The PDK used here is ASAP7 with modified .lib files: the timing, capacitance and power values were changed, while the .lef, .gds and wire RC files are unchanged. All results below are for the modified .lib, and differ from what the original PDK gives.

`src/rtl/clock_set_controller.sv`:
```
// clock_set_controller
//   Front-panel sequencer for the world clock. Conditions the three set-mode
//   buttons, runs the RUN/SET state machine and emits one-cycle increment
//   pulses, with auto-repeat, to the hour/minute/day/month/year counters.
//   It also drives the display view select, the field blink and the
//   timekeeping run enable.
//
//   Optional feature: define AUTO_CYCLE_EN to let the view toggle between
//   time and date on its own every AUTO_CYCLE_CYC cycles while in RUN.
//
// Ports
//   clk100hz   in   100 Hz system clock
//   reset      in   asynchronous, active-high
//   btn_mode   in   raw button: enter / leave set mode
//   btn_next   in   raw button: advance to the next field
//   btn_inc    in   raw button: increment field (in RUN: toggle the view)
//   inc_hour .. inc_year  out  registered one-cycle increment pulses
//   field_sel  out  [2:0] 0=RUN 1=HOUR 2=MIN 3=DAY 4=MONTH 5=YEAR
//   view_date  out  0 = time view, 1 = date view
//   blank      out  blank the digits of the selected field
//   run_en     out  timekeeping counters may advance

// Per-button conditioning: 2-flop synchronizer plus a consecutive-mismatch
// debounce counter. press is a one-cycle rising-edge event of the level.
module clock_set_debounce #(
    parameter int DEBOUNCE_CYC = 3
) (
    input  logic clk100hz,
    input  logic reset,
    input  logic raw,
    output logic level,
    output logic press
);
    localparam int CW = $clog2(DEBOUNCE_CYC + 1);

    logic [1:0]    sync;
    logic [CW-1:0] cnt;
    logic          mismatch;
    logic          flip;

    // The level flips on the sample that mismatches after DEBOUNCE_CYC
    // mismatches have already been counted. A pulse must therefore survive
    // DEBOUNCE_CYC+1 samples, and press is asserted in the cycle before the
    // level register flips so that downstream registers land on the same
    // edge as the level.
    assign mismatch = sync[1] ^ level;
    assign flip     = mismatch && (cnt == CW'(DEBOUNCE_CYC));
    assign press    = flip && !level;

    always_ff @(posedge clk100hz or posedge reset) begin
        if (reset) begin
            sync  <= '0;
            cnt   <= '0;
            level <= 1'b0;
        end else begin
            sync <= {sync[0], raw};
            if (!mismatch || flip)
                cnt <= '0;
            else
                cnt <= cnt + CW'(1);
            if (flip)
                level <= ~level;
        end
    end
endmodule

module clock_set_controller #(
    parameter int DEBOUNCE_CYC   = 3,
    parameter int REPEAT_DELAY   = 50,
    parameter int REPEAT_RATE    = 10,
    parameter int TIMEOUT_CYC    = 1000,
    parameter int BLINK_HALF     = 25,
    parameter int AUTO_CYCLE_CYC = 500
) (
    input  logic       clk100hz,
    input  logic       reset,
    input  logic       btn_mode,
    input  logic       btn_next,
    input  logic       btn_inc,
    output logic       inc_hour,
    output logic       inc_min,
    output logic       inc_day,
    output logic       inc_month,
    output logic       inc_year,
    output logic [2:0] field_sel,
    output logic       view_date,
    output logic       blank,
    output logic       run_en
);
    localparam int NUM_BTN = 3;
    localparam int B_MODE  = 0;
    localparam int B_NEXT  = 1;
    localparam int B_INC   = 2;

    localparam int RPT_MAX = (REPEAT_DELAY > REPEAT_RATE) ? REPEAT_DELAY : REPEAT_RATE;
    localparam int RW      = $clog2(RPT_MAX + 1);
    localparam int TW      = $clog2(TIMEOUT_CYC);
    localparam int BW      = $clog2(2 * BLINK_HALF);

    typedef enum logic [2:0] {
        ST_RUN   = 3'd0,
        ST_HOUR  = 3'd1,
        ST_MIN   = 3'd2,
        ST_DAY   = 3'd3,
        ST_MONTH = 3'd4,
        ST_YEAR  = 3'd5
    } state_t;

    // ------------------------------------------------------------------
    // Input conditioning
    // ------------------------------------------------------------------
    logic [NUM_BTN-1:0] btn_raw;
    logic [NUM_BTN-1:0] btn_lvl;
    logic [NUM_BTN-1:0] btn_press;

    assign btn_raw = {btn_inc, btn_next, btn_mode};

    for (genvar i = 0; i < NUM_BTN; i++) begin : g_btn
        clock_set_debounce #(
            .DEBOUNCE_CYC(DEBOUNCE_CYC)
        ) u_db (
            .clk100hz(clk100hz),
            .reset   (reset),
            .raw     (btn_raw[i]),
            .level   (btn_lvl[i]),
            .press   (btn_press[i])
        );
    end

    logic mode_p, next_p, inc_p, inc_lvl;
    assign mode_p  = btn_press[B_MODE];
    assign next_p  = btn_press[B_NEXT];
    assign inc_p   = btn_press[B_INC];
    assign inc_lvl = btn_lvl[B_INC];

    // ------------------------------------------------------------------
    // State and counters
    // ------------------------------------------------------------------
    state_t        state, state_nxt;
    logic [RW-1:0] rpt_cnt;
    logic          rpt_arm;
    logic          rpt_phase;     // 0: waiting out REPEAT_DELAY, 1: REPEAT_RATE
    logic [TW-1:0] tmo_cnt;
    logic [BW-1:0] blink_cnt;
    logic [4:0]    inc_vec, inc_nxt;
    logic          view_nxt;

    logic inc_acc;     // inc press that survives mode > next > inc priority
    logic state_chg;
    logic in_set;
    logic idle;
    logic timeout;
    logic rpt_fire;
    logic fire;
    logic auto_tgl;

    assign in_set  = (state != ST_RUN);
    assign inc_acc = inc_p && !mode_p && !next_p;
    assign idle    = !(|btn_lvl) && !(|btn_press);
    assign timeout = in_set && idle && (tmo_cnt == TW'(TIMEOUT_CYC - 1));

    always_comb begin
        state_nxt = state;
        if (!in_set) begin
            if (mode_p)
                state_nxt = ST_HOUR;
        end else if (mode_p) begin
            state_nxt = ST_RUN;
        end else if (next_p) begin
            case (state)
                ST_HOUR:  state_nxt = ST_MIN;
                ST_MIN:   state_nxt = ST_DAY;
                ST_DAY:   state_nxt = ST_MONTH;
                ST_MONTH: state_nxt = ST_YEAR;
                default:  state_nxt = ST_RUN;
            endcase
        end else if (timeout) begin
            state_nxt = ST_RUN;
        end
    end

    assign state_chg = (state_nxt != state);

    assign rpt_fire = rpt_arm && inc_lvl &&
                      (rpt_phase ? (rpt_cnt == RW'(REPEAT_RATE))
                                 : (rpt_cnt == RW'(REPEAT_DELAY)));

    // A state change in the same cycle swallows both the press and any
    // pending repeat, so pulses never leak into the next field or RUN.
    assign fire = in_set && !state_chg && (inc_acc || rpt_fire);

    always_comb begin
        inc_nxt = '0;
        if (fire) begin
            case (state)
                ST_HOUR:  inc_nxt[0] = 1'b1;
                ST_MIN:   inc_nxt[1] = 1'b1;
                ST_DAY:   inc_nxt[2] = 1'b1;
                ST_MONTH: inc_nxt[3] = 1'b1;
                ST_YEAR:  inc_nxt[4] = 1'b1;
                default:  inc_nxt    = '0;
            endcase
        end
    end

    // Entering any state fixes the view; within RUN only a toggle moves it.
    always_comb begin
        view_nxt = view_date;
        if (state_chg)
            view_nxt = (state_nxt == ST_DAY) || (state_nxt == ST_MONTH) ||
                       (state_nxt == ST_YEAR);
        else if (!in_set && (inc_acc || auto_tgl))
            view_nxt = ~view_date;
    end

`ifdef AUTO_CYCLE_EN
    localparam int AW = $clog2(AUTO_CYCLE_CYC);
    logic [AW-1:0] ac_cnt;

    assign auto_tgl = !in_set && (ac_cnt == AW'(AUTO_CYCLE_CYC - 1));

    always_ff @(posedge clk100hz or posedge reset) begin
        if (reset)
            ac_cnt <= '0;
        else if (in_set || state_chg || inc_acc || auto_tgl)
            ac_cnt <= '0;
        else
            ac_cnt <= ac_cnt + AW'(1);
    end
`else
    assign auto_tgl = 1'b0;
`endif

    always_ff @(posedge clk100hz or posedge reset) begin
        if (reset) begin
            state     <= ST_RUN;
            view_date <= 1'b0;
            run_en    <= 1'b1;
            inc_vec   <= '0;
        end else begin
            state     <= state_nxt;
            view_date <= view_nxt;
            run_en    <= (state_nxt == ST_RUN);
            inc_vec   <= inc_nxt;
        end
    end

    // Auto-repeat: armed by an accepted press in a SET state. The count
    // includes the press cycle so the first repeat lands REPEAT_DELAY edges
    // after the press pulse, later ones every REPEAT_RATE edges.
    always_ff @(posedge clk100hz or posedge reset) begin
        if (reset) begin
            rpt_arm   <= 1'b0;
            rpt_phase <= 1'b0;
            rpt_cnt   <= '0;
        end else if (in_set && !state_chg && inc_acc) begin
            rpt_arm   <= 1'b1;
            rpt_phase <= 1'b0;
            rpt_cnt   <= RW'(1);
        end else if (state_chg || !inc_lvl || !rpt_arm) begin
            rpt_arm   <= 1'b0;
            rpt_phase <= 1'b0;
            rpt_cnt   <= '0;
        end else if (rpt_fire) begin
            rpt_phase <= 1'b1;
            rpt_cnt   <= RW'(1);
        end else begin
            rpt_cnt   <= rpt_cnt + RW'(1);
        end
    end

    // Idle timer: only counts while nothing is pressed or held.
    always_ff @(posedge clk100hz or posedge reset) begin
        if (reset)
            tmo_cnt <= '0;
        else if (!in_set || state_chg || !idle)
            tmo_cnt <= '0;
        else
            tmo_cnt <= tmo_cnt + TW'(1);
    end

    always_ff @(posedge clk100hz or posedge reset) begin
        if (reset)
            blink_cnt <= '0;
        else if (!in_set || state_chg || (blink_cnt == BW'(2 * BLINK_HALF - 1)))
            blink_cnt <= '0;
        else
            blink_cnt <= blink_cnt + BW'(1);
    end

    // Holding inc keeps the digits lit so the user can watch them move.
    assign blank = in_set && !inc_lvl && (blink_cnt >= BW'(BLINK_HALF));

    assign field_sel = state;
    assign inc_hour  = inc_vec[0];
    assign inc_min   = inc_vec[1];
    assign inc_day   = inc_vec[2];
    assign inc_month = inc_vec[3];
    assign inc_year  = inc_vec[4];
endmodule

```
`config.mk`:
```
export PLATFORM = asap7
export DESIGN_NAME = clock_set_controller
export DESIGN_NICKNAME = d
export VERILOG_FILES = /design/src/rtl/clock_set_controller.sv
export SDC_FILE = /design/constraint.sdc
export NUM_CORES = 1
export LEC_CHECK = 0
export BUFFER_PORTS_ARGS = -buffer_cell BUFx2_ASAP7_75t_R
export CAP_MARGIN = 20
export CORE_MARGIN = 0.75
export CORE_UTILIZATION = 60
export CORNER = TC
export CTS_BUF_LIST = BUFx16f_ASAP7_75t_R
export CTS_CLUSTER_SIZE = 12
export DETAILED_ROUTE_END_ITERATION = 6
export GPL_TIMING_DRIVEN = 1
export PLACE_DENSITY_LB_ADDON = 0.05
export SLEW_MARGIN = 20
export SYNTH_ARGS = -nofsm -noshare
export SYNTH_HDL_FRONTEND = slang
export SYNTH_SLANG_ARGS = --single-unit
export TC_NLDM_LIB_FILES = /design/modified/asap7sc7p5t_AO_RVT_TT_nldm_211120.lib /design/modified/asap7sc7p5t_INVBUF_RVT_TT_nldm_220122.lib /design/modified/asap7sc7p5t_OA_RVT_TT_nldm_211120.lib /design/modified/asap7sc7p5t_SIMPLE_RVT_TT_nldm_211120.lib /design/modified/asap7sc7p5t_SEQ_RVT_TT_nldm_220123.lib
```
`constraint.sdc`:
```
# times in ps, capacitances in fF
create_clock -name clk100hz -period 486 [get_ports clk100hz]
set_clock_uncertainty 15 [all_clocks]
set_input_delay 24.3 -clock clk100hz [delete_from_list [all_inputs] [get_ports clk100hz]]
set_output_delay 24.3 -clock clk100hz [all_outputs]
set_load 1 [all_outputs]
```
`asap7_excerpts/config.mk`:
```
# Excerpt of asap7/config.mk
# A value set with ?= is a default, which the design's own settings replace.
export DONT_USE_CELLS          = *x1p*_ASAP7* *xp*_ASAP7*
export DONT_USE_CELLS          += SDF* ICG*
export PLACE_DENSITY ?= 0.60
export MIN_ROUTING_LAYER       ?= M2
export MIN_CLK_ROUTING_LAYER   ?= M4
export MAX_ROUTING_LAYER       ?= M7
```
`asap7_excerpts/tech.lef`:
```
# Excerpt of asap7/lef/asap7_tech_1x_201209.lef
LAYER M2
  TYPE ROUTING ;
  DIRECTION HORIZONTAL ;
  WIDTH 0.018 ;
  PITCH 0.045 0.036 ;
END M2
LAYER M3
  TYPE ROUTING ;
  DIRECTION VERTICAL ;
  PITCH 0.036 ;
  WIDTH 0.018 ;
END M3
LAYER M4
  TYPE ROUTING ;
  DIRECTION HORIZONTAL ;
  PITCH 0.048 ;
  WIDTH 0.024 ;
END M4
LAYER M5
  TYPE ROUTING ;
  DIRECTION VERTICAL ;
  PITCH 0.048 ;
  WIDTH 0.024 ;
END M5
LAYER M6
  TYPE ROUTING ;
  DIRECTION HORIZONTAL ;
  PITCH 0.064 ;
  WIDTH 0.032 ;
END M6
LAYER M7
  TYPE ROUTING ;
  DIRECTION VERTICAL ;
  PITCH 0.064 ;
  WIDTH 0.032 ;
  TYPE ROUTING ;
  DIRECTION VERTICAL ;
END M7
# Excerpt of asap7/lef/asap7sc7p5t_28_R_1x_220121a.lef
SITE asap7sc7p5t
  CLASS CORE ;
  SIZE 0.054 BY 0.270 ;
END asap7sc7p5t
```
`asap7_excerpts/setRC.tcl`:
```
# Excerpt of asap7/setRC.tcl
# Resistance in kohm and capacitance in fF, per um of wire. Final timing uses extracted values instead.
set_layer_rc -layer M2 -resistance 4.62311E-02 -capacitance 1.84542E-01
set_layer_rc -layer M3 -resistance 3.63251E-02 -capacitance 1.53955E-01
set_layer_rc -layer M4 -resistance 2.03083E-02 -capacitance 1.89434E-01
set_layer_rc -layer M5 -resistance 1.93005E-02 -capacitance 1.71593E-01
set_layer_rc -layer M6 -resistance 1.18619E-02 -capacitance 1.76146E-01
set_layer_rc -layer M7 -resistance 1.25311E-02 -capacitance 1.47030E-01
set_wire_rc -signal -resistance 3.23151E-02 -capacitance 1.73323E-01
set_wire_rc -clock -resistance 5.13971E-02 -capacitance 1.44549E-01
```
`asap7_excerpts/modified/cells.lib`:
```
/* modified .lib: these are not the original PDK's values */
/* Excerpt of the modified library that the flow read. It holds, for a selection of cell families,
   the type with the most instances after synthesis of the first run. It also covers part of the
   worst setup path after synthesis of the first run. Some of that path's arcs have their delay
   table, with only the index points near the path's slews and loads. Further tables are examples,
   with their first few index points only. Units and nominal conditions, the same in each file, are
   given once. Everything else is left out. */
/* /design/modified/asap7sc7p5t_AO_RVT_TT_nldm_211120.lib (modified) */
library (asap7sc7p5t_AO_RVT_TT_nldm_211120) {
  delay_model : table_lookup;
  capacitive_load_unit (1,ff);
  leakage_power_unit : "1pW";
  time_unit : "1ps";
  voltage_unit : "1V";
  input_threshold_pct_fall : 50;
  input_threshold_pct_rise : 50;
  nom_voltage : 0.7;
  output_threshold_pct_fall : 50;
  output_threshold_pct_rise : 50;
  slew_lower_threshold_pct_fall : 10;
  slew_lower_threshold_pct_rise : 10;
  slew_upper_threshold_pct_fall : 90;
  slew_upper_threshold_pct_rise : 90;
  lu_table_template (delay_template_7x7_x1) {
    variable_1 : input_net_transition;
    variable_2 : total_output_net_capacitance;
  }
  cell (AO21x1_ASAP7_75t_R) {
    area : 0.08748;
    leakage_power () {
      value : 98.2797;
    }
    pin (Y) {
      direction : output;
      function : "(A1 * A2) + (B)";
      timing () {
        related_pin : "A1";
        timing_sense : positive_unate;
        timing_type : combinational;
        cell_rise (delay_template_7x7_x1) {
          index_1 ("5, 10");
          index_2 ("0.72, 1.44, 2.88");
          values ( \
            "14.3042, 17.1118, 22.2134", \
            "15.2547, 18.0609, 23.1578" \
          );
        }
      }
    }
    pin (A1) {
      direction : input;
      capacitance : 0.550465;
    }
    pin (A2) {
      direction : input;
      capacitance : 0.56432;
    }
    pin (B) {
      direction : input;
      capacitance : 0.56503;
    }
  }
}
/* /design/modified/asap7sc7p5t_INVBUF_RVT_TT_nldm_220122.lib (modified) */
library (asap7sc7p5t_INVBUF_RVT_TT_nldm_211120) {
  lu_table_template (delay_template_7x7_x1) {
    variable_1 : input_net_transition;
    variable_2 : total_output_net_capacitance;
  }
  cell (BUFx6f_ASAP7_75t_R) {
    area : 0.1458;
    leakage_power () {
      value : 257.841;
    }
    pin (Y) {
      direction : output;
      function : "A";
      timing () {
        related_pin : "A";
        timing_sense : positive_unate;
        timing_type : combinational;
        cell_rise (delay_template_7x7_x1) {
          index_1 ("5, 10, 20");
          index_2 ("2.88, 5.76, 11.52");
          values ( \
            "13.6607, 15.9127, 19.8675", \
            "15.2705, 17.5179, 21.4783", \
            "18.3447, 20.5829, 24.527" \
          );
        }
      }
    }
    pin (A) {
      direction : input;
      capacitance : 1.34721;
    }
  }
  cell (INVx1_ASAP7_75t_R) {
    area : 0.04374;
    leakage_power () {
      value : 37.3459;
    }
    pin (Y) {
      direction : output;
      function : "!A";
      timing () {
        related_pin : "A";
        timing_sense : negative_unate;
        timing_type : combinational;
        cell_rise (delay_template_7x7_x1) {
          index_1 ("5, 10, 20");
          index_2 ("0.72, 1.44");
          values ( \
            "3.93708, 5.60951", \
            "4.95864, 6.62106", \
            "6.60812, 8.7031" \
          );
        }
      }
    }
    pin (A) {
      direction : input;
      capacitance : 0.700519;
    }
  }
}
/* /design/modified/asap7sc7p5t_OA_RVT_TT_nldm_211120.lib (modified) */
library (asap7sc7p5t_OA_RVT_TT_nldm_211120) {
  lu_table_template (delay_template_7x7_x1) {
    variable_1 : input_net_transition;
    variable_2 : total_output_net_capacitance;
  }
  cell (OA21x2_ASAP7_75t_R) {
    area : 0.10206;
    leakage_power () {
      value : 129.81;
    }
    pin (Y) {
      direction : output;
      function : "(A1 * B) + (A2 * B)";
      timing () {
        related_pin : "A1";
        timing_sense : positive_unate;
        timing_type : combinational;
        cell_rise (delay_template_7x7_x1) {
          index_1 ("5, 10");
          index_2 ("1.44, 2.88, 5.76");
          values ( \
            "15.9865, 18.7817, 23.633", \
            "17.1392, 19.9324, 24.7778" \
          );
        }
      }
    }
    pin (A1) {
      direction : input;
      capacitance : 0.637887;
    }
    pin (A2) {
      direction : input;
      capacitance : 0.672625;
    }
    pin (B) {
      direction : input;
      capacitance : 0.658552;
    }
  }
}
/* /design/modified/asap7sc7p5t_SIMPLE_RVT_TT_nldm_211120.lib (modified) */
library (asap7sc7p5t_SIMPLE_RVT_TT_nldm_211120) {
  lu_table_template (delay_template_7x7_x1) {
    variable_1 : input_net_transition;
    variable_2 : total_output_net_capacitance;
  }
  power_lut_template (power_template_7x7_x1) {
    variable_1 : input_transition_time;
    variable_2 : total_output_net_capacitance;
  }
  cell (AND3x1_ASAP7_75t_R) {
    area : 0.08748;
    leakage_power () {
      value : 68.5168;
    }
    pin (Y) {
      direction : output;
      function : "(A * B * C)";
      internal_power () {
        related_pin : "C";
        rise_power (power_template_7x7_x1) {
          index_1 ("5, 10");
          index_2 ("0.72, 1.44, 2.88");
          values ( \
            "0.0817273, 0.0852924, 0.0891242", \
            "0.0790398, 0.0824415, 0.0862963" \
          );
        }
      }
    }
    pin (A) {
      direction : input;
      capacitance : 0.631038;
    }
    pin (B) {
      direction : input;
      capacitance : 0.591726;
    }
    pin (C) {
      direction : input;
      capacitance : 0.59095;
    }
  }
  cell (AND3x2_ASAP7_75t_R) {
    area : 0.10206;
    pin (Y) {
      direction : output;
      function : "(A * B * C)";
      timing () {
        related_pin : "C";
        timing_sense : positive_unate;
        timing_type : combinational;
        cell_rise (delay_template_7x7_x1) {
          index_1 ("10, 20");
          index_2 ("1.44, 2.88");
          values ( \
            "25.0492, 28.6453", \
            "26.544, 30.1328" \
          );
        }
      }
    }
    pin (A) {
      direction : input;
      capacitance : 0.63179;
    }
    pin (B) {
      direction : input;
      capacitance : 0.589361;
    }
    pin (C) {
      direction : input;
      capacitance : 0.625002;
    }
  }
  cell (NAND2x1_ASAP7_75t_R) {
    area : 0.08748;
    leakage_power () {
      value : 84.849;
    }
    pin (Y) {
      direction : output;
      function : "(!A) + (!B)";
      timing () {
        related_pin : "B";
        timing_sense : negative_unate;
        timing_type : combinational;
        cell_rise (delay_template_7x7_x1) {
          index_1 ("5, 10, 20");
          index_2 ("0.72, 1.44");
          values ( \
            "8.08224, 11.0233", \
            "9.75552, 12.6419", \
            "12.7761, 16.1087" \
          );
        }
      }
    }
    pin (A) {
      direction : input;
      capacitance : 1.109;
    }
    pin (B) {
      direction : input;
      capacitance : 1.10917;
    }
  }
  cell (NOR2x1_ASAP7_75t_R) {
    area : 0.08748;
    leakage_power () {
      value : 54.1614;
    }
    pin (Y) {
      direction : output;
      function : "(!A * !B)";
      timing () {
        related_pin : "A";
        timing_sense : negative_unate;
        timing_type : combinational;
        cell_rise (delay_template_7x7_x1) {
          index_1 ("5, 10, 20");
          index_2 ("0.72, 1.44");
          values ( \
            "5.98252, 7.79102", \
            "6.95173, 8.77451", \
            "8.49057, 10.5189" \
          );
        }
      }
    }
    pin (A) {
      direction : input;
      capacitance : 0.961306;
    }
    pin (B) {
      direction : input;
      capacitance : 0.976493;
    }
  }
  cell (OR2x6_ASAP7_75t_R) {
    area : 0.17496;
    pin (Y) {
      direction : output;
      function : "(A) + (B)";
      timing () {
        related_pin : "B";
        timing_sense : positive_unate;
        timing_type : combinational;
        cell_fall (delay_template_7x7_x1) {
          index_1 ("20, 40");
          index_2 ("2.88, 5.76");
          values ( \
            "29.7347, 32.5773", \
            "34.6605, 37.5154" \
          );
        }
      }
    }
    pin (A) {
      direction : input;
      capacitance : 1.04726;
    }
    pin (B) {
      direction : input;
      capacitance : 1.03301;
    }
  }
  cell (OR3x1_ASAP7_75t_R) {
    area : 0.08748;
    leakage_power () {
      value : 118.544;
    }
    pin (Y) {
      direction : output;
      function : "(A) + (B) + (C)";
    }
    pin (A) {
      direction : input;
      capacitance : 0.609254;
    }
    pin (B) {
      direction : input;
      capacitance : 0.569654;
    }
    pin (C) {
      direction : input;
      capacitance : 0.569948;
    }
  }
  cell (OR3x2_ASAP7_75t_R) {
    area : 0.10206;
    pin (Y) {
      direction : output;
      function : "(A) + (B) + (C)";
      timing () {
        related_pin : "A";
        timing_sense : positive_unate;
        timing_type : combinational;
        cell_fall (delay_template_7x7_x1) {
          index_1 ("20, 40");
          index_2 ("2.88, 5.76");
          values ( \
            "40.5017, 47.1283", \
            "46.6006, 53.2146" \
          );
        }
      }
    }
    pin (A) {
      direction : input;
      capacitance : 0.609204;
    }
    pin (B) {
      direction : input;
      capacitance : 0.567645;
    }
    pin (C) {
      direction : input;
      capacitance : 0.597884;
    }
  }
  cell (TIEHIx1_ASAP7_75t_R) {
    area : 0.04374;
    leakage_power () {
      value : 0.903138;
    }
    pin (H) {
      direction : output;
      function : "1";
    }
  }
  cell (XOR2x2_ASAP7_75t_R) {
    area : 0.16038;
    leakage_power () {
      value : 172.292;
    }
    pin (Y) {
      direction : output;
      function : "(A * !B) + (!A * B)";
      timing () {
        related_pin : "A";
        timing_sense : positive_unate;
        timing_type : combinational;
        when : "!B";
        cell_rise (delay_template_7x7_x1) {
          index_1 ("5, 10");
          index_2 ("1.44, 2.88, 5.76");
          values ( \
            "23.2933, 27.2437, 34.0141", \
            "24.5131, 28.4608, 35.2311" \
          );
        }
      }
      internal_power () {
        related_pin : "B";
        when : "!A";
        rise_power (power_template_7x7_x1) {
          index_1 ("5, 10");
          index_2 ("1.44, 2.88");
          values ( \
            "0.261438, 0.269614", \
            "0.257738, 0.266365" \
          );
        }
      }
    }
    pin (A) {
      direction : input;
      capacitance : 0.874795;
    }
    pin (B) {
      direction : input;
      capacitance : 0.923429;
    }
  }
}
/* /design/modified/asap7sc7p5t_SEQ_RVT_TT_nldm_220123.lib (modified) */
library (asap7sc7p5t_SEQ_RVT_TT_nldm_220123) {
  lu_table_template (delay_template_7x7) {
    variable_1 : input_net_transition;
    variable_2 : total_output_net_capacitance;
  }
  power_lut_template (passive_power_template_7x1) {
    variable_1 : input_transition_time;
  }
  cell (DFFASRHQNx1_ASAP7_75t_R) {
    area : 0.37908;
    leakage_power () {
      value : 230.844;
    }
    pin (QN) {
      direction : output;
      function : "IQN";
      timing () {
        related_pin : "CLK";
        timing_sense : non_unate;
        timing_type : rising_edge;
        cell_fall (delay_template_7x7) {
          index_1 ("5, 10");
          index_2 ("2.88, 5.76, 11.52");
          values ( \
            "52.4286, 62.9033, 79.7628", \
            "53.7774, 64.2521, 81.1153" \
          );
        }
      }
    }
    pin (CLK) {
      direction : input;
      capacitance : 0.583253;
      internal_power () {
        when : "(!D * !RESETN * !SETN * !QN)";
        rise_power (passive_power_template_7x1) {
          index_1 ("5, 10");
          values ( \
            "0.232302, 0.229774" \
          );
        }
      }
    }
    pin (D) {
      direction : input;
      capacitance : 0.707716;
    }
    pin (RESETN) {
      direction : input;
      capacitance : 0.932135;
    }
    pin (SETN) {
      direction : input;
      capacitance : 1.36011;
    }
    ff (IQN,IQNN) {
      clear : "!SETN";
      clocked_on : "CLK";
      next_state : "!D";
      preset : "!RESETN";
    }
  }
}
```
Results with the modified .lib:
* Use of the excerpt's cells after synthesis of the first run
** Cells by type
- DFFASRHQNx1 :: number 49, area 18.575 um^2
- INVx1 :: number 24, area 1.050 um^2
- AND3x1 :: number 23, area 2.012 um^2
- NAND2x1 :: number 15, area 1.312 um^2
- XOR2x2 :: number 12, area 1.925 um^2
- OR3x1 :: number 11, area 0.962 um^2
- OA21x2 :: number 7, area 0.714 um^2
- NOR2x1 :: number 6, area 0.525 um^2
- AO21x1 :: number 5, area 0.437 um^2
- AND3x2 :: number 2, area 0.204 um^2
- OR3x2 :: number 2, area 0.204 um^2
- OR2x6 :: number 1, area 0.175 um^2
- BUFx6f :: number 1, area 0.146 um^2
- TIEHIx1 :: number 1, area 0.044 um^2
- types not in the excerpt (16) :: number 56, area 5.803 um^2
- total :: number 215, area 34.088 um^2

* Slew, load and delay along the worst setup path after synthesis of the first run
No wires, ideal clock.
** Start of the path
- Path type :: reg-to-reg
- Clock arrival at the launching flip-flop :: 0.0 ps
** Arcs
- DFFASRHQNx1 :: arc CLK -> QN, transitions rise -> fall, input slew 0.0 ps, load 3.25 fF, arc delay 52.4 ps
- OR3x2 :: arc A -> Y, transitions fall -> fall, input slew 31.6 ps, load 4.30 fF, arc delay 47.3 ps
- OR2x6 :: arc B -> Y, transitions fall -> fall, input slew 24.4 ps, load 2.83 fF, arc delay 30.8 ps
- OR3x1 :: arc C -> Y, transitions fall -> fall, input slew 11.6 ps, load 3.16 fF, arc delay 39.9 ps
- OR3x1 :: arc C -> Y, transitions fall -> fall, input slew 28.2 ps, load 1.69 fF, arc delay 37.3 ps
- NAND2x1 :: arc B -> Y, transitions fall -> rise, input slew 18.8 ps, load 0.62 fF, arc delay 12.0 ps
- AND3x2 :: arc C -> Y, transitions rise -> rise, input slew 15.1 ps, load 0.71 fF, arc delay 24.0 ps
** At the end point
- Arrival time :: 243.7 ps
- Data required time :: 456.2 ps
- Path slack :: 212.5 ps

Results with the modified .lib:
==> impl_metrics.tcl, run 1 <==
set metrics [dict create \
    outcome "finished, final reports clean" \
    vias_per_cell 6.30 \
    drt-total-wl_um 511 \
    max-slew-margin-rel_pct 46.6 \
    grt_max_degree 30 \
    utilization_pct 74.8 \
    p_clk_share_pct 32.5 \
    cts_made_buffers 5 \
    syn_area_per_cell_um2 0.159 \
    drc 0 \
    slew_viol_final 0 \
    cts_setup_buffers 0 \
    fp.dieW_um 9.04 \
    num-nets-final 295 \
    synthDistinctLibCells 30 \
    yosysWarnings 1 \
    layout-drive-gt1-share_pct 29.2 \
    syn-instance-count 215 \
    syn_area_um2 34.1 \
    port_buffers 15 \
    post-route-period-util_pct 59.1 \
    dieArea_um2 81.7 \
    antennaDiodeCount 0 \
    hpwl_um 378 \
    regArea_um2 18.6 \
    htreeDepth 2 \
    dpl_cell_area_um2 38.7 \
    rsz0062_at_grt "no" \
    fillers 283 \
    grt_usage_pct 8.52 \
    setup.worst_path.end_class "flip-flop" \
    core-area_um2 54.7 \
    power.density_nw_per_um2 8540 \
    finalWorstSetupSlack_ps 199 \
    path_cells "OR3x2, OR2x6, OR3x1, OR3x1, NAND2x1, AND3x2" \
    cp_data_arrival_time_ps 296 \
    die_h_um 9.04 \
    slowest_delay_ps 57 \
    hold_violations 0 \
    power.leakage_nw 21.7 \
    path_class "flip-flop to flip-flop" \
    grt_overflow 0 \
    drv_cap 0 \
    switching_share_pct 36.4 \
    clock.fmax_mhz 3480 \
    root_buffer "BUFx16f" \
    seqPwrFrac_pct 35.0 \
    via_count 2174 \
    min_period_ps 287 \
    cp.required_ps 495 \
    drt_iter0_markers 20 \
    combPwrFrac_pct 32.6 \
    worstSkewPairLatency_ps 39 \
    seq_area_frac_synth_pct 54.5 \
    initial_utilization_pct 62.3 \
    synth_top_area_share_pct 54.5 \
    dr.pass1.iters 4 \
    power.internal_w 0.000222 \
    cts_tree "built" \
    cp_slowest_cell "DFFASRHQNx1" \
    row_count 27 \
    clkTransAtPathRegs_ps 13 \
    cts_resized 0 \
    setup_tns_ps 0 \
    grt_pass1_wl_um 865 \
    io_pins 16 \
    cts_num_sinks 49 \
    setup_viol 0 \
    total_power_w 0.000350 \
    worst_pin_slew_ps 171 \
    start_kind "flip-flop" \
    cp_max_fo 5 \
    multi_input_area_um2 14.0 \
    hp-class "input pin to flip-flop" \
    cts_max_path_buffers 2 \
    crit_path_frequent_cell "OR3x1" \
    peakVddDrop_mv 3.21 \
    p_switching_w 0.000127 \
    syn_to_final_growth_pct 20.1 \
    grt_pass1_vias 1982 \
    synth_area_leaders "DFFASRHQNx1, AND3x1, XOR2x2" \
    yosysTopAreaCell "DFFASRHQNx1" \
    fin_area_um2 40.9 \
    pre_cts_ws_ps 203 \
    drtAntennaViolNets 0 \
    yosys_register_bits 49 \
    gp_congestion 0.593 \
    wl_per_cell_um 1.48 \
]
-- worst max-delay path: cells and delay by family, from the launching register on --
family	cells	cell delay (ps)
flip-flops	1	57
AND/OR/NAND/NOR	6	199
-- cell usage after synthesis, drive strengths merged --
cell type / number
OR4: 7
INV: 27
DFFASRHQN: 49
TIEHI: 1
AND3: 25
AOI21: 1
XNOR2: 3
AND2: 18
OR5: 1
OAI21: 5
OA211: 1
AO21: 5
OR2: 5
NAND2: 15
XOR2: 12
AND4: 7
BUF: 2
AO32: 2
NOR2: 6
OR3: 13
AO221: 1
OA21: 7
AOI211: 2
-- power groups by stage --
| stage | sequential, W | combinational, W | clock (W) |
|---|---|---|---|
| after floorplan | 0.000119 | 0.000101 | 0 |
| after global placement | 0.000123 | 0.000113 | 0 |
| after detailed placement | 0.000123 | 0.000113 | 0 |
| after CTS | 0.000122 | 0.000114 | 0.000114 |
| after global routing | 0.000124 | 0.000120 | 0.000118 |
| final | 0.000122 | 0.000114 | 0.000114 |
-- cell type report --
class	count	share of cell area [%]
well taps	54	3.85
inverters	27	3.03
tie cells	49	5.24
repair buffers	22	3.95
flip-flops and latches	49	45.4
multi-input cells	136	34.2
clock buffers	5	3.92
clock inverters	3	0.463
-- logic make-up after synthesis --
logic type      Yosys count  synth area share, %
xor+xnor                 15                 7.06
compound gates           24                 7.91
flops                    49                 54.5
simple gates             97                 26.1
other cells               1                0.128
buf+inv                  29                 4.32
-- registers in the layout (all words and copies together), names as in the netlist --
signal and count:
g_btn.u_db.level 3, g_btn.u_db.cnt 6, inc_vec 5, field_sel 3, rpt_arm 1, run_en 1, tmo_cnt 10, rpt_cnt 6
blink_cnt 6, view_date 1, g_btn.u_db.sync 6, rpt_phase 1
-- cells in the final DEF (no fill, tap or decap), types with 3 or more instances in the layout --
cell and count:
DFFASRHQNx1 49, TIEHIx1 49, INVx1 24, AND3x1 23
BUFx2 21, AND2x2 18, NAND2x1 15, XOR2x2 12
OR3x1 11, OA21x2 7, OR4x1 7, NOR2x1 6
AND4x1 5, AO21x1 5, OAI21x1 5, BUFx16f 5
INVx2 4, OR2x2 4, XNOR2x2 3
-- routing by layer --
layer / wire length [µm] / up-vias / track usage [%]
M5: 9 / 0 / 2.40
M1: - / 817 / -
M2: 191 / 1239 / 19.7
M4: 39 / 13 / 2.14
M7: 0 / - / 0
M3: 271 / 105 / 17.5
M6: 0 / 0 / 0
-- worst paths after layout --
check / from / to / slack (ps) / depth (start not counted)
setup reg to reg: tmo_cnt[0] / tmo_cnt[8] / 199 / 6
hold / removal: btn_inc / g_btn[2].u_db.sync[0] / 5 / 3
hold reg to reg: g_btn[2].u_db.sync[0] / g_btn[2].u_db.sync[1] / 19 / 1
setup / recovery: tmo_cnt[0] / tmo_cnt[8] / 199 / 6
max in group asynchronous: reset / inc_vec[3] / 340 / 3
min in group asynchronous: reset / blink_cnt[2] / 14 / 2
-- metrics by stage --
step / cells / hold slack [ps]
after global routing: 345 / 4.18
after detailed placement: 331 / 16.1
after global placement: 331 / 16.0
final: 345 / 5.08
after floorplan: 263 / 1.21
after CTS: 345 / 5.24
-- timing repair --
action                                 4_1_cts  5_1_grt
endpoints found under the hold margin        3        0
hold buffers                                 6        0
setup endpoints to repair                    0        0
No activity file was read; power rests on OpenSTA's default activity.
==> run 2, diff against run 1 <==
ABC_AREA = 1   (was unset)
CORE_UTILIZATION = 55   (was 60)
clock period = 233 ps   (was 486 ps; I/O delays follow)
Results with the modified .lib:
==> impl_metrics.tcl, run 2 <==
set metrics [dict create \
    outcome "finished with violations" \
    violations "setup timing" \
    synth-main-ff-cell "DFFASRHQNx1" \
    synth_area_leaders "DFFASRHQNx1, NOR3x2, NOR2x1" \
    hold_violations 0 \
    yosysWarnings 1 \
    post-route-period-util_pct 111 \
    cts_max_path_buffers 2 \
    synthArstFlopShare_pct 100 \
    wl_m4_um 33 \
    cp_data_arrival_time_ps 268 \
    num-nets-final 412 \
    io_pins 16 \
    drt-total-wl_um 628 \
    antennaDiodeCount 0 \
    max-slew-margin-rel_pct 74.8 \
    synthSimpleGateAreaFrac_pct 34.5 \
    synth_comb_area_leader "simple AND/OR/NAND/NOR gates" \
    grt_overflow 0 \
    grt_max_degree 34 \
    synthDistinctLibCells 29 \
    clkTransAtPathRegs_ps 14 \
    syn_to_final_growth_pct 28.6 \
    synth_compound_area_share_pct 7.16 \
    synth-xor-area-share_pct 6.72 \
    utilization_pct 72.7 \
    power.density_nw_per_um2 19400 \
    cp_slowest_cell "DFFASRHQNx1" \
    initial_utilization_pct 56.5 \
    seq_area_frac_synth_pct 43.2 \
    setup_viol 31 \
    port_buffers 15 \
    yosysTopAreaCell "DFFASRHQNx1" \
    min_period_ps 259 \
    syn_area_per_cell_um2 0.156 \
    final_cell_mix "BUFx3, DFFASRHQNx1, TIEHIx1, INVx1, NOR2x1" \
    core-area_um2 76.0 \
    synth_top_area_share_pct 43.2 \
    cts_tree "built" \
    path_class "flip-flop to flip-flop" \
    layout-drive-gt1-share_pct 40.0 \
    row_count 32 \
    peakVddDrop_mv 9.29 \
    grt_pass1_vias 2607 \
    fp.dieW_um 10.3 \
    power.leakage_nw 28.4 \
    syn_area_um2 43.0 \
    wl_per_cell_um 1.33 \
    hold-worst-slack_ps 7.98 \
    drt_iter0_markers 33 \
    cts_made_buffers 5 \
    dr.pass1.iters 4 \
    setup.worst_path.end_class "flip-flop" \
    htreeDepth 2 \
    synthAdderAreaFrac_pct 0 \
    start_kind "flip-flop" \
    finalWorstSetupSlack_ps -25.7 \
    hpwl_um 493 \
    syn-instance-count 276 \
    via_count 2528 \
    worstSkewPairLatency_ps 40 \
    drc 0 \
    drtAntennaViolNets 0 \
    root_buffer "BUFx16f" \
    vias_per_cell 5.36 \
    cts_num_sinks 49 \
    largest_register_ff_count 10 \
    path_cells "NAND2x2, OAI21x1, NOR3x1, AOI21x1, NOR2x1, NOR2x2, NOR2x2, NOR2x1, NOR2x2, INVx3, NOR3x2, OAI21x1, NOR2x1" \
    worst_pin_slew_ps 80.7 \
    rsz0062_at_grt "yes" \
    grt_pass1_wl_um 1120 \
    regMostFlops "tmo_cnt" \
    final_common_cell "BUFx3" \
    synth_common_cells "DFFASRHQNx1, INVx1, NOR2x1, NOR3x2, AND3x1" \
    gp_congestion 0.558 \
    yosys_register_bits 49 \
    die_h_um 10.3 \
    slew_viol_final 0 \
    dr_wl_m3_um 349 \
    cp_max_fo 6 \
    slowest_delay_ps 65 \
    drv_cap 0 \
    hp-class "input pin to flip-flop" \
    cp.required_ps 243 \
    wl_m2_um 235 \
    grt_usage_pct 7.91 \
    synthMostInstantiatedCell "DFFASRHQNx1" \
    clock.fmax_mhz 3870 \
    dieArea_um2 107 \
]
## run 2: what timing repair did
action                                 in CTS  in global routing
setup buffers                               4                  0
endpoints found under the hold margin      13                  0
cloned                                      0                  0
setup endpoints to repair                  31                 32
pin swaps                                  11                  7
gates resized for setup                     2                  0
hold buffers                               11                  0
## run 2: worst max-delay path: cells and delay by family (launching register included)
kind,cells,cell delay [ps]
compound gates,3,46
simple gates,9,110
flops,1,65
buf+inv,1,5
## run 2: metal layers
metal  global-route usage, %  part of all wire, %
M3                      17.8                   56
M6                         0                    0
M7                         0                    0
M4                      1.80                  5.3
M5                      1.68                  1.4
M2                      17.0                   37
## run 2: path summary, 6_finish.rpt
kind,startpoint,to,slack [ps],depth (start not counted)
min,btn_inc,g_btn[2].u_db.sync[0],8,4
min in group asynchronous,reset,rpt_cnt[3],10,4
max,field_sel[0],blink_cnt[4],-26,13
max in group asynchronous,reset,field_sel[2],125,5
max reg2reg,field_sel[0],blink_cnt[4],-26,13
min reg2reg,g_btn[2].u_db.sync[0],g_btn[2].u_db.sync[1],19,1
## run 2: kinds of logic after synthesis
| family | count (synthesis) |
|---|---|
| XOR/XNOR | 18 |
| other | 1 |
| buffers and inverters | 64 |
| flip-flops | 49 |
| AND/OR/NAND/NOR | 115 |
| AO/OA/AOI/OAI | 29 |
## run 2: cell type report
| class | instances | area (µm²) |
|---|---|---|
| clock inverter | 2 | 0.102 |
| timing repair buffer | 79 | 6.78 |
| inverter | 61 | 3.09 |
| sequential | 49 | 18.6 |
| clock buffer | 6 | 1.92 |
| fill | 392 | 20.8 |
| multi-input combinational | 162 | 20.8 |
| tap | 64 | 1.87 |
| tie | 49 | 2.14 |
## run 2: stage by stage
stage / setup WS, ps / power (W) / cell area, µm² / cells / setup TNS [ps]
2_1_floorplan: -27.7 / 0.000657 / 45.1 / 324 / -652
3_3_place_gp: -22.7 / 0.000795 / 52.1 / 450 / -499
3_5_place_dp: -25.6 / 0.000801 / 52.1 / 450 / -582
4_1_cts: -24.4 / 0.00108 / 55.3 / 472 / -594
5_1_grt: -35.5 / 0.00112 / 55.3 / 472 / -936
6_report: -25.7 / 0.00107 / 55.3 / 472 / -643
## run 2: where the power goes
part           switching (W)  total (W)  internal (W)
Sequential         0.0000396   0.000238      0.000198
Combinational       0.000338   0.000574      0.000235
Clock               0.000112   0.000263      0.000151
==> run 3, diff against run 2 <==
CORE_UTILIZATION = 30   (was 55)
Results with the modified .lib:
==> impl_metrics.tcl, run 3 (synthesis gave the netlist of run 2 again) <==
set metrics [dict create \
    total_power_w 0.00106 \
    slowest_delay_ps 67 \
    hpwl_um 523 \
    drtAntennaViolNets 0 \
    fp.dieW_um 13.5 \
    drt-total-wl_um 658 \
    power.leakage_nw 28.2 \
    cts_num_sinks 49 \
    start_kind "flip-flop" \
    final_cell_mix "DFFASRHQNx1, TIEHIx1, BUFx3, INVx1, NOR2x1" \
    root_buffer "BUFx16f" \
    clkTransAtPathRegs_ps 13 \
    regMostFlops "tmo_cnt" \
    largest_register_ff_count 10 \
    ff2ff_path_depth 14 \
    hold_violations 0 \
    dpl_cell_area_um2 52.6 \
    hp-class "input pin to flip-flop" \
    drv_cap 0 \
    cts_max_path_buffers 2 \
    setup.worst_path.end_class "flip-flop" \
    port_buffers 15 \
    wl_m4_um 21 \
    initial_utilization_pct 30.3 \
    cts_made_buffers 5 \
    row_count 44 \
    endpoint "rpt_cnt[4]" \
    power.density_nw_per_um2 19000 \
    r2r_start "field_sel[1]" \
    cp_data_arrival_time_ps 268 \
    drc 0 \
    gp_congestion 0.514 \
    grt_pass1_vias 2468 \
    antennaDiodeCount 0 \
    dr.pass1.iters 2 \
    grt_overflow 0 \
    wl_m2_um 293 \
    cp_slowest_cell "DFFASRHQNx1" \
    rsz0062_at_grt "yes" \
    dr_wl_m3_um 326 \
    htreeDepth 2 \
    rr_endpoint "rpt_cnt[4]" \
    io_pins 16 \
    path_class "flip-flop to flip-flop" \
    reg2reg_slack_ps -25 \
    setup_viol 31 \
    grt_max_degree 20 \
    violations "setup timing" \
    finalWorstSetupSlack_ps -24.7 \
    clock.fmax_mhz 3880 \
    cts_tree "built" \
    fillers 728 \
    critPathBufInv 3 \
    die_h_um 13.5 \
    max-slew-margin-rel_pct 69.3 \
    layout-drive-gt1-share_pct 39.5 \
    wl_per_cell_um 1.33 \
    cp.required_ps 243 \
    drt_iter0_markers 18 \
    min_period_ps 258 \
    grt_usage_pct 5.09 \
    post-route-period-util_pct 111 \
    grt_pass1_wl_um 1150 \
    syn_to_final_growth_pct 29.5 \
    startpoint "field_sel[1]" \
    path_depth 14 \
    cp_max_fo 7 \
    via_count 2430 \
    num-nets-final 409 \
    crit_family "simple AND/OR/NAND/NOR gates" \
    worstSkewPairLatency_ps 40 \
    core-area_um2 142 \
    worst_pin_slew_ps 98.3 \
    slew_viol_final 0 \
    vias_per_cell 4.93 \
    fin_area_um2 55.6 \
    path_cells "NAND2x2, NOR2x1, INVx2, AND2x4, AOI21x1, INVx4, NOR2x2, NOR2x1, NOR2x1, NOR2x2, OAI21x1, NOR2x2, INVx6, NOR3x2" \
    dieArea_um2 181 \
    outcome "finished with violations" \
    hold-worst-slack_ps 7.29 \
    peakVddDrop_mv 4.49 \
    utilization_pct 39.2 \
]
==> run 3: changes by cell type in the layout (fill, tap and decap cells not counted) <==
cell / delta
BUFx6f: -1
INVx5: -1
BUFx3: -2
INVx4: +1
==> run 3: tightest hold or removal path, stage by stage <==
cell and delay [ps]:
BUFx2 14, BUFx2 16, BUFx2 16, BUFx2 16
==> run 3: layout make-up <==
cell class                 count  area [µm²]  area share (%)
clock buffer                   6        1.92            3.46
clock inverter                 2       0.102           0.183
inverter                      61        3.08            5.53
multi-input combinational    162        20.8            37.4
sequential                    49        18.6            33.4
tap                           88        2.57            4.61
tie                           49        2.14            3.85
timing repair buffer          76        6.46            11.6
==> run 3: repair_timing <==
item,CTS,global route
gates cloned,0,0
setup buffers,3,1
pin swaps,5,3
resized for setup,1,0
endpoints found under the setup margin,31,32
endpoints found under the hold margin,15,0
hold buffers,11,0
==> run 3: per-stage QoR <==
stage                     std cells  setup WS [ps]  TNS (ps)
after floorplan                 324          -27.7      -652
after global placement          472          -22.9      -575
after detailed placement        472          -24.5      -581
after CTS                       494          -24.1      -641
after global routing            493          -35.0      -987
final                           493          -24.7      -670
==> run 3: where the power goes <==
part / switching [W] / internal (W)
sequential: 0.0000419 / 0.000199
clock: 0.000114 / 0.000151
combinational: 0.000332 / 0.000221
total: 0.000487 / 0.000571
==> run 3: how the worst min path moves through the flow <==
stage,startpoint,to,slack [ps],cells past startpoint
finish,btn_mode,g_btn[0].u_db.sync[0],7,4
global route,btn_mode,g_btn[0].u_db.sync[0],6,4
CTS,btn_inc,g_btn[2].u_db.sync[0],6,4
detailed placement,btn_inc,g_btn[2].u_db.sync[0],3,1
global placement,btn_inc,g_btn[2].u_db.sync[0],3,1
floorplan,btn_mode,g_btn[0].u_db.sync[0],-11,0
==> run 3: layer usage <==
layer  part of all wire [%]  track usage (%)
M4                      3.2             1.49
M3                       50             10.1
M2                       45             11.4
M5                      2.4             1.93
M7                        0                0
M6                        0                0
